$ cat src/rtl/nwse_press_sequencer.sv
// rtl/nwse_press_sequencer.sv - N/W/S/E button conditioner and one-at-a-time press sequencer
// Optional feature macro: NWSE_DEBOUNCE_EN (per-bit debounce counters; without it stable follows s2 each edge)
module nwse_press_sequencer #(
    parameter int DEB_CYCLES   = 4,
    parameter int PRESS_CYCLES = 2,
    parameter int GAP_CYCLES   = 6
) (
    input  logic       clk,
    input  logic       rst_n,
    input  logic [3:0] btn_in,
    output logic [3:0] nwse_out,
    output logic       busy,
    output logic       drop_pulse,
    output logic [7:0] press_count
);

    // One counter width shared by the debounce counters and the slot timer.
    localparam int CNT_MAX0 = (PRESS_CYCLES > GAP_CYCLES) ? PRESS_CYCLES : GAP_CYCLES;
    localparam int CNT_MAX  = (DEB_CYCLES > CNT_MAX0) ? DEB_CYCLES : CNT_MAX0;
    localparam int CW       = $clog2(CNT_MAX + 1);

    typedef enum logic [1:0] {
        ST_IDLE,
        ST_DRIVE,
        ST_GAP
    } state_t;

    logic [3:0]    s1_q, s2_q;
    logic [3:0]    stable_q, stable_d;
    logic [3:0]    rise;
    logic [3:0]    pending_q, pending_d;
    logic [3:0]    prio_onehot, grant_mask;
    logic [3:0]    nwse_q, nwse_d;
    state_t        state_q, state_d;
    logic [CW-1:0] timer_q, timer_d;
    logic          busy_q, busy_d;
    logic          drop_q, drop_d;
    logic [7:0]    count_q, count_d;

    always_ff @(posedge clk or negedge rst_n) begin
        if (!rst_n) begin
            s1_q     <= '0;
            s2_q     <= '0;
            stable_q <= '0;
        end else begin
            s1_q     <= btn_in;
            s2_q     <= s1_q;
            stable_q <= stable_d;
        end
    end

`ifdef NWSE_DEBOUNCE_EN
    logic [3:0][CW-1:0] deb_q, deb_d;

    // A new level is accepted only after DEB_CYCLES consecutive mismatching cycles.
    always_comb begin
        deb_d    = '0;
        stable_d = stable_q;
        for (int i = 0; i < 4; i++) begin
            if (s2_q[i] != stable_q[i]) begin
                if (deb_q[i] == CW'(DEB_CYCLES - 1)) begin
                    stable_d[i] = s2_q[i];
                end else begin
                    deb_d[i] = deb_q[i] + CW'(1);
                end
            end
        end
    end

    always_ff @(posedge clk or negedge rst_n) begin
        if (!rst_n) begin
            deb_q <= '0;
        end else begin
            deb_q <= deb_d;
        end
    end
`else
    assign stable_d = s2_q;
`endif

    assign rise = stable_d & ~stable_q;

    always_comb begin
        prio_onehot = 4'b0000;
        if (pending_q[3]) begin
            prio_onehot = 4'b1000;
        end else if (pending_q[2]) begin
            prio_onehot = 4'b0100;
        end else if (pending_q[1]) begin
            prio_onehot = 4'b0010;
        end else if (pending_q[0]) begin
            prio_onehot = 4'b0001;
        end
    end

    always_comb begin
        state_d    = state_q;
        timer_d    = timer_q;
        nwse_d     = nwse_q;
        count_d    = count_q;
        grant_mask = 4'b0000;
        case (state_q)
            ST_IDLE: begin
                if (pending_q != 4'b0000) begin
                    grant_mask = prio_onehot;
                    nwse_d     = prio_onehot;
                    count_d    = count_q + 8'd1;
                    timer_d    = '0;
                    state_d    = ST_DRIVE;
                end
            end
            ST_DRIVE: begin
                if (timer_q == CW'(PRESS_CYCLES - 1)) begin
                    nwse_d  = 4'b0000;
                    timer_d = '0;
                    state_d = ST_GAP;
                end else begin
                    timer_d = timer_q + CW'(1);
                end
            end
            ST_GAP: begin
                if (timer_q == CW'(GAP_CYCLES - 1)) begin
                    timer_d = '0;
                    state_d = ST_IDLE;
                end else begin
                    timer_d = timer_q + CW'(1);
                end
            end
            default: begin
                nwse_d  = 4'b0000;
                timer_d = '0;
                state_d = ST_IDLE;
            end
        endcase
        // A rise on the edge that grants the same bit re-arms it instead of dropping it.
        pending_d = (pending_q & ~grant_mask) | rise;
        drop_d    = |(rise & pending_q & ~grant_mask);
        busy_d    = (state_d != ST_IDLE);
    end

    always_ff @(posedge clk or negedge rst_n) begin
        if (!rst_n) begin
            state_q   <= ST_IDLE;
            timer_q   <= '0;
            pending_q <= '0;
            nwse_q    <= '0;
            busy_q    <= 1'b0;
            drop_q    <= 1'b0;
            count_q   <= '0;
        end else begin
            state_q   <= state_d;
            timer_q   <= timer_d;
            pending_q <= pending_d;
            nwse_q    <= nwse_d;
            busy_q    <= busy_d;
            drop_q    <= drop_d;
            count_q   <= count_d;
        end
    end

    assign nwse_out    = nwse_q;
    assign busy        = busy_q;
    assign drop_pulse  = drop_q;
    assign press_count = count_q;

endmodule
$ cat config.mk
export PLATFORM = ihp-sg13g2
export DESIGN_NAME = nwse_press_sequencer
export DESIGN_NICKNAME = d
export VERILOG_FILES = /design/src/rtl/nwse_press_sequencer.sv
export SDC_FILE = /design/constraint.sdc
export NUM_CORES = 1
export LEC_CHECK = 0
export BUFFER_PORTS_ARGS = -buffer_cell sg13g2_buf_2
export CORE_AREA = 18 18 88 91
export DETAILED_ROUTE_END_ITERATION = 16
export DIE_AREA = 0 0 106 109
export PLACE_DENSITY_LB_ADDON = 0.25
export SYNTH_ARGS = -nofsm -noshare
export SYNTH_HDL_FRONTEND = slang
export SYNTH_SLANG_ARGS = --single-unit
$ cat constraint.sdc
create_clock -name clk -period 1.2 [get_ports clk]
set_input_delay 0.24 -clock clk [delete_from_list [all_inputs] [get_ports clk]]
set_output_delay 0.24 -clock clk [all_outputs]
set_load 0.05 [all_outputs]
==> results of run 1 <==
placed cells by master (no fill, tap or decap), types with 3 or more instances in the layout:
master	count
a21oi_1	6
nor2b_1	6
buf_2	19
or2_1	4
nand2_1	12
buf_1	9
dfrbpq_1	35
a22oi_1	3
nand3_1	4
nand2b_1	3
inv_1	11
a21o_1	5
buf_4	9
o21ai_1	12
nor2_1	5
xnor2_1	6
sequential cells by signal, indices dropped and copies added (netlist names):
name and flops:
press_count 8, nwse_out 4, pending_q 4, s1_q 4, s2_q 4, stable_q 4, timer_q 3, state_q 2
busy 1, drop_pulse 1
cell families (layout without fill, tap and decap cells):
kind of cell | after synthesis | count (layout)
AO/OA/AOI/OAI | 26 | 26
flip-flops | 35 | 35
AND/OR/NAND/NOR | 45 | 45
XOR/XNOR | 8 | 8
buffers and inverters | 9 | 48
report_power, final:
part | switching [mW] | internal, mW
Clock | 0.257 | 0.287
Sequential | 0.186 | 2.00
Combinational | 0.663 | 0.364
Total | 1.11 | 2.65
cells in the mapped netlist (2+ instances only):
cell      count
nand4_1       2
or2_1         4
nand2b_1      3
dfrbpq_1     35
inv_1         6
xor2_1        2
or3_1         2
a22oi_1       3
a21oi_1       6
o21ai_1      12
nor2_1        5
and2_1        2
nand2_1      12
nor3_1        2
nor2b_1       6
xnor2_1       6
nand3_1       4
a21o_1        5
stage by stage:
step,hold slack (ns),setup slack (ns),std cells
floorplan,0.1836,0.2143,123
global placement,0.1840,0.2378,148
detailed placement,0.1842,0.1943,148
CTS,0.1047,0.1806,162
global route,0.08707,0.07392,162
finish,0.1125,0.1792,162
worst paths after layout:
path,slack [ns],start,endpoint
worst max-delay path,0.18,state_q[0],nwse_out[2]
worst min-delay path,0.11,btn_in[3],s1_q[3]
worst max register to register,0.18,state_q[0],nwse_out[2]
worst min register to register,0.19,s1_q[0],s2_q[0]
max in group asynchronous,0.68,rst_n,nwse_out[0]
min in group asynchronous,0.24,rst_n,press_count[5]
routing by layer:
layer / global-route usage (%) / up-vias / part of all wire (%)
Metal3: 7.623 / 22 / 43
Metal1: - / 522 / -
Metal2: 12.48 / 423 / 53
Metal4: 0 / 0 / 3.9
Metal5: 0 / - / 0
final cells by class:
type	count	share of cell area (%)
multi-input cells	79	26.87
repair buffers	28	8.111
flip-flops and latches	35	58.51
clock inverters	5	0.9288
inverters	6	1.115
clock buffers	9	4.458
worst reg2reg max path, stage by stage (launching register included):
cell      delay (ns)
dfrbpq_1        0.25
nor2b_1         0.27
o21ai_1         0.14
nand2_1         0.11
a21o_1          0.13
==> results_dict.tcl, run 1 <==
set metrics [dict create \
    worstSkewPairLatency_ns 0.21 \
    path_clk_slew_ns 0.04 \
    tightest_slew_ns 0.2551 \
    initial_core_util_pct 51.65 \
    setup_violations 0 \
    fin_setup_tns_ns 0 \
    syn_nets 129 \
    post-route-util_pct 58.62 \
    fp-row-count 19 \
    dpl.hpwl_um 2846 \
    synth_flop_cell "dfrbpq_1" \
    fin_crit_sh_pct 85.07 \
    ant_nets 0 \
    yosys.area_share.simple_pct 15.95 \
    path_depth 4 \
    n_antenna_cell 0 \
    fill_cells 255 \
    synth_cell_type_count 24 \
    seqCellArea_um2 1715 \
    vias_per_cell 5.969 \
    cts_sinks 35 \
    ios 20 \
    areaGrowthSynthToFinish_pct 13.49 \
    metal4_length_um 144 \
    grt_overflow 0 \
    fp.dieH_um 109 \
    synth_xor_area_share_pct 4.498 \
    final_area_um2 2930 \
    drtIter0Drc 70 \
    max_stage_delay_ns 0.27 \
    hold_buffers 0 \
    power_density_nw_per_um2 1283 \
    cts_resized 0 \
    wl_metal3_um 1575 \
    synth_top_area_share_pct 66.41 \
    drv_fanout 0 \
    fmax_ghz 0.9796 \
    io_buffers 19 \
    status "complete, no violations" \
    cts_setup_buffers 0 \
    ys_seq_elements 35 \
    grt_start_max_net_pins 9 \
    p_leak_nw 146.3 \
    path_buf_inv 0 \
    yosysSeqAreaShare_pct 66.41 \
    final_nets 165 \
    hold_class "in2reg" \
    hold_viol 0 \
    worstSetupStartpointType "flop" \
    synth_warnings 1 \
    avgSynthCellArea_um2 20.99 \
    first_global_vias 957 \
    place_congestion 0.4712 \
    slew_violations 0 \
    min_path_cells 1 \
    cts_tree "built" \
    period_minus_slack_ns 1.021 \
    cp_cell_sequence "nor2b_1 > o21ai_1 > nand2_1 > a21o_1" \
    die_x_um 106 \
    wirelength_um 3652 \
    root_buffer "buf_4" \
    firstDrtPassIters 4 \
    relSlewSlack_pct 89.83 \
    metal2_length_um 1933 \
    synth_cells 123 \
    critPathSlowestCell "nor2b_1" \
    post-route-drc-count 0 \
    synth_area_leaders "dfrbpq_1, o21ai_1, nand2_1" \
    taps 0 \
    groute.usage.overall_pct 4.905 \
    reg2regPathDepth 4 \
    p_total_mw 3.760 \
    clock_path_buffers 2 \
    core_um2 4999 \
    antenna_found_initial 0 \
    postPlaceCellArea_um2 2772 \
    path_class "reg2reg" \
    cp-end-kind "flop" \
    crit_family "simple AND/OR/NAND/NOR gates" \
    rsz0062_at_grt "false" \
    syn_area_um2 2582 \
    htreeDepth 3 \
    synthMuxAreaShare_pct 0 \
    cap_violations 0 \
    routedWlPerCell_um 22.54 \
    irDropWorstVdd_v 0.01051 \
    required_ns 1.29 \
    vias 967 \
    multi_input_area_um2 787.5 \
    cp_max_fo 8 \
    critPathArrivalTime_ns 1.11 \
    drive_gt1_share_pct 18.52 \
    synth_compound_area_share_pct 10.05 \
    cts_buffers 9 \
    synth_comb_area_leader "simple AND/OR/NAND/NOR gates" \
    yosys.area.top_type "dfrbpq_1" \
    die_area_um2 11550 \
    grt_pass1_wl_um 5968 \
    fin_worst_skew_ns 0.006323 \
]
(Power assumes the default switching activity.)
==> run 2: changes to the inputs <==
Settings changed: CORE_AREA 18 18 88 91 to 20 20 97 100, DIE_AREA 0 0 106 109 to 0 0 117 120.
Clock period 1.2 ns to 0.9 ns, I/O delays scaled along.
==> run 2 against run 1 <==
  * Flip-flop and latch count is the same
  * Global-route usage is 0.61 points lower
  * Sequential share of layout area shrank 3.2 points
  * Sequential power increased by 31%
  * Largest power group unchanged
  * Setup slack got worse by 0.17 ns
  * Register-to-register slack got worse by 0.17 ns
  * Clock-buffer cell count increased by 2
  * Worst hold slack lost 0.067 ns
  * First-iteration DRC count fell by 57%
  * Wire length rose by 7.0%
==> results_dict.tcl, run 2 (same netlist as run 1, synthesis figures left out) <==
set metrics [dict create \
    whs_ns 0.04561 \
    rrSetupSlack_ns 0.01 \
    final_nets 184 \
    r2r_end "drop_pulse" \
    critPathArrivalTime_ns 0.98 \
    clock_path_buffers 2 \
    core_um2 5806 \
    firstDrtPassIters 4 \
    rsz0062_at_grt "true" \
    ios 20 \
    dpl.hpwl_um 2945 \
    cts_buffers 9 \
    die_area_um2 14040 \
    reg2regPathDepth 5 \
    drv_fanout 0 \
    period_minus_slack_ns 0.8881 \
    vias 1052 \
    fp-row-count 20 \
    worstSkewPairLatency_ns 0.22 \
    worstSetupStartpointType "flop" \
    cts_sinks 35 \
    wirelength_um 3908 \
    cap_violations 0 \
    initial_core_util_pct 44.47 \
    antenna_found_initial 0 \
    io_buffers 19 \
    grt_start_max_net_pins 9 \
    fmax_ghz 1.126 \
    final_cell_mix "dfrbpq_1, buf_1, buf_2, o21ai_1" \
    cp_max_fo 6 \
    fin_ws_ns 0.01192 \
    whs_endpoint "s1_q[3]" \
    root_buffer "buf_4" \
    p_leak_nw 185.4 \
    ant_nets 0 \
    relSlewSlack_pct 91.42 \
    slew_violations 0 \
    dp_slack_ns -0.02151 \
    post-route-drc-count 0 \
    first_global_vias 1057 \
    path_class "reg2reg" \
    fill_cells 318 \
    grt_pass1_wl_um 6328 \
    fin_worst_skew_ns 0.006791 \
    irDropWorstVdd_v 0.01033 \
    path_clk_slew_ns 0.04 \
    setup_violations 0 \
    drive_gt1_share_pct 21.31 \
    cts_tree "built" \
    taps 0 \
    hold_start "btn_in[3]" \
    htreeDepth 3 \
    groute.usage.overall_pct 4.297 \
    place_congestion 0.4882 \
    areaGrowthSynthToFinish_pct 20.31 \
    vias_per_cell 5.749 \
    cp-end-kind "flop" \
    regToRegStartpoint "state_q[0]" \
    die_x_um 117 \
    routedWlPerCell_um 21.36 \
    largest_reg_flops 8 \
    min_path_cells 1 \
    hold_viol 0 \
    layout_commonest_cell "dfrbpq_1" \
    fin_crit_sh_pct 98.68 \
    power_density_nw_per_um2 1683 \
    drtIter0Drc 30 \
    fp.dieH_um 120 \
    status "complete, no violations" \
    tightest_slew_ns 0.2151 \
    required_ns 0.99 \
    grt_overflow 0 \
    n_antenna_cell 0 \
    hold_class "in2reg" \
]
run 2: cell types whose count changed in the layout (fill, tap and decap cells not counted):
cell      previous run  this run
buf_1                9        24
buf_2               19        24
buf_4                9        10
dfrbpq_1            35        33
dfrbpq_2             0         2
nand2_1             12        11
nand2_2              0         1
run 2: routing by layer:
| metal | share of wire [%] | vias to the layer above | GRT usage (%) | wire length, µm |
|---|---|---|---|---|
| Metal3 | 43 | 24 | 6.478 | 1692 |
| Metal5 | 0 | - | 0 | 0 |
| Metal4 | 4.8 | 0 | 0.3819 | 188 |
| Metal1 | - | 561 | - | - |
| Metal2 | 52 | 467 | 11.04 | 2027 |
run 2: area by class of cell:
cell class	count	area, µm²	share of cell area (%)
clock inverters	5	27.22	0.8762
multi-input cells	79	791.1	25.47
flip-flops and latches	35	1718	55.32
clock buffers	11	145.2	4.673
inverters	6	32.66	1.051
repair buffers	47	391.9	12.62
run 2: through the flow:
stage | TNS (ns) | std cells | cell area (µm²) | util (%) | total power, mW
finish | 0 | 183 | 3106 | 53.50 | 5.228
global route | -0.2934 | 183 | 3106 | 53.50 | 5.496
CTS | 0 | 182 | 3094 | 53.28 | 5.262
detailed placement | -0.02151 | 164 | 2905 | 50.03 | 4.468
global placement | 0 | 164 | 2905 | 50.03 | 4.415
floorplan | -0.08757 | 123 | 2586 | - | 3.960
run 2: worst max path at each step:
stage,from,end,slack [ns],cells after the start
global placement,pending_q[2],press_count[2],0.0006,4
detailed placement,pending_q[3],timer_q[1],-0.02,4
global route,state_q[0],drop_pulse,-0.07,5
finish,state_q[0],drop_pulse,0.01,5
floorplan,state_q[1],press_count[7],-0.06,6
CTS,state_q[0],press_count[7],0.008,4
run 2: worst max-delay path: stages, from the launching register on:
cell	delay (ns)
dfrbpq_1	0.20
or2_1	0.13
buf_4	0.09
o21ai_1	0.13
or3_1	0.11
nand4_1	0.09
run 2: power breakdown:
part	internal (mW)	total, mW	switching [mW]
logic	0.608	1.59	0.987
clock network	0.407	0.777	0.369
registers	2.68	2.86	0.178
run 2: timing repair:
action	in CTS	in global routing
hold buffers	0	0
setup buffers	2	1
setup endpoints to repair	5	13
pin swaps	3	2
gates resized for setup	0	1
==> run 3: changes to the inputs <==
Settings changed: CAP_MARGIN set to 5, CORE_AREA 20 20 97 100 to 20 20 86 114, DIE_AREA 0 0 117 120 to 0 0 106 134, GPL_ROUTABILITY_DRIVEN set to 1.
==> run 3 against run 2 <==
  * The flow now finishes with violations (negative setup slack)
  * Setup slack got worse by 0.021 ns
  * Final area grew 1.5%
  * Combinational power up 3%
  * Final cell count grew 1.1%
  * Global-route usage decreased by 0.087 points
  * Wire length is 1.9% higher
  * First-iteration DRC count is 20% higher
  * Highest routed layer unchanged
==> results_dict.tcl, run 3 (same netlist as run 1, synthesis figures left out) <==
set metrics [dict create \
    firstDrtPassIters 4 \
    hold_viol 0 \
    wirelength_um 3984 \
    fp-row-count 24 \
    ant_nets 0 \
    hold_class "in2reg" \
    fill_cells 343 \
    rsz0062_at_grt "true" \
    root_buffer "buf_4" \
    die_x_um 106 \
    irDropWorstVdd_v 0.03175 \
    violations "negative setup slack" \
    taps 0 \
    path_class "reg2reg" \
    fin_crit_sh_pct 101.0 \
    p_total_mw 5.290 \
    layout_commonest_cell "dfrbpq_1" \
    cap_violations 0 \
    fmax_ghz 1.100 \
    core_um2 5966 \
    n_antenna_cell 0 \
    cp-end-kind "flop" \
    status "finished, violations left" \
    grt_overflow 0 \
    dp.cells 166 \
    drv_fanout 0 \
    post-route-util_pct 52.83 \
    routedWlPerCell_um 21.54 \
    postPlaceCellArea_um2 2914 \
    antenna_found_initial 0 \
    final_cell_mix "dfrbpq_1, buf_2, buf_1, o21ai_1, inv_1" \
    io_buffers 19 \
    areaGrowthSynthToFinish_pct 22.07 \
    period_minus_slack_ns 0.9088 \
    vias 1053 \
    grt_pass1_wl_um 6170 \
    grt_start_max_net_pins 9 \
    cts_tree "built" \
    worstSetupStartpointType "flop" \
    drive_gt1_share_pct 27.03 \
    max_stage_delay_ns 0.21 \
    power_density_nw_per_um2 1678 \
    relSlewSlack_pct 91.99 \
    vias_per_cell 5.692 \
    final_cells 185 \
    tightest_slew_ns 0.2009 \
    initial_core_util_pct 43.28 \
    fin_ws_ns -0.008834 \
    ios 20 \
    place_congestion 0.5059 \
    crit_family "simple AND/OR/NAND/NOR gates" \
    slew_violations 0 \
    post-route-drc-count 0 \
    p_leak_nw 191.4 \
    critPathArrivalTime_ns 1.00 \
    whs_ns 0.04234 \
    path_clk_slew_ns 0.04 \
    first_global_vias 1063 \
    groute.usage.overall_pct 4.210 \
    largest_reg_flops 8 \
    fin_setup_tns_ns -0.008834 \
    cts_sinks 35 \
    htreeDepth 3 \
    final_area_um2 3152 \
    cp_cell_sequence "nor4_2 > buf_1 > nand2_2 > buf_2 > o21ai_1" \
    drtIter0Drc 36 \
    path_buf_inv 2 \
    cp_max_fo 3 \
    hold_buffers 0 \
    die_area_um2 14200 \
    dp_slack_ns 0.008115 \
    dpl.hpwl_um 2943 \
    fin_worst_skew_ns 0.005014 \
    fp.dieH_um 134 \
    final_nets 186 \
    cts_buffers 9 \
    worstSkewPairLatency_ns 0.22 \
    clock_path_buffers 2 \
    required_ns 0.99 \
    setup_violations 1 \
    critPathSlowestCell "nor4_2" \
]
## run 3: per-layer routing
| metal | up-vias | global-route usage, % | wire, µm |
|---|---|---|---|
| Metal5 | - | 0 | 0 |
| Metal1 | 566 | - | - |
| Metal3 | 20 | 6.355 | 1676 |
| Metal4 | 0 | 0 | 92 |
| Metal2 | 467 | 11.05 | 2215 |
## run 3: final timing paths
kind	startpoint	to	slack, ns	depth (start not counted)
max	pending_q[0]	timer_q[1]	-0.009	5
min	btn_in[3]	s1_q[3]	0.04	1
max reg2reg	pending_q[0]	timer_q[1]	-0.009	5
min reg2reg	s1_q[0]	s2_q[0]	0.19	0
max in group asynchronous	rst_n	timer_q[0]	0.51	2
min in group asynchronous	rst_n	s1_q[2]	0.18	1
## run 3: report_power, final
part	internal, mW	total, mW	switching, mW
registers	2.69	2.88	0.191
clock network	0.407	0.775	0.367
logic	0.629	1.64	1.01
## run 3: area by class of cell
class                           instances  area [µm²]  area share (%)
Timing Repair Buffer                   49       404.6           12.84
Inverter                                6       32.66           1.036
Multi-Input combinational cell         79       820.1           26.02
Clock buffer                           11       145.2           4.606
Clock inverter                          5       27.22          0.8636
Sequential cell                        35        1722           54.63
## run 3: repair_timing
action                                  4_1_cts  5_1_grt
endpoints found under the setup margin        4       16
setup buffers                                 3        0
resized for setup                             3       11
pin swaps                                     2        4
cloned                                        0        0
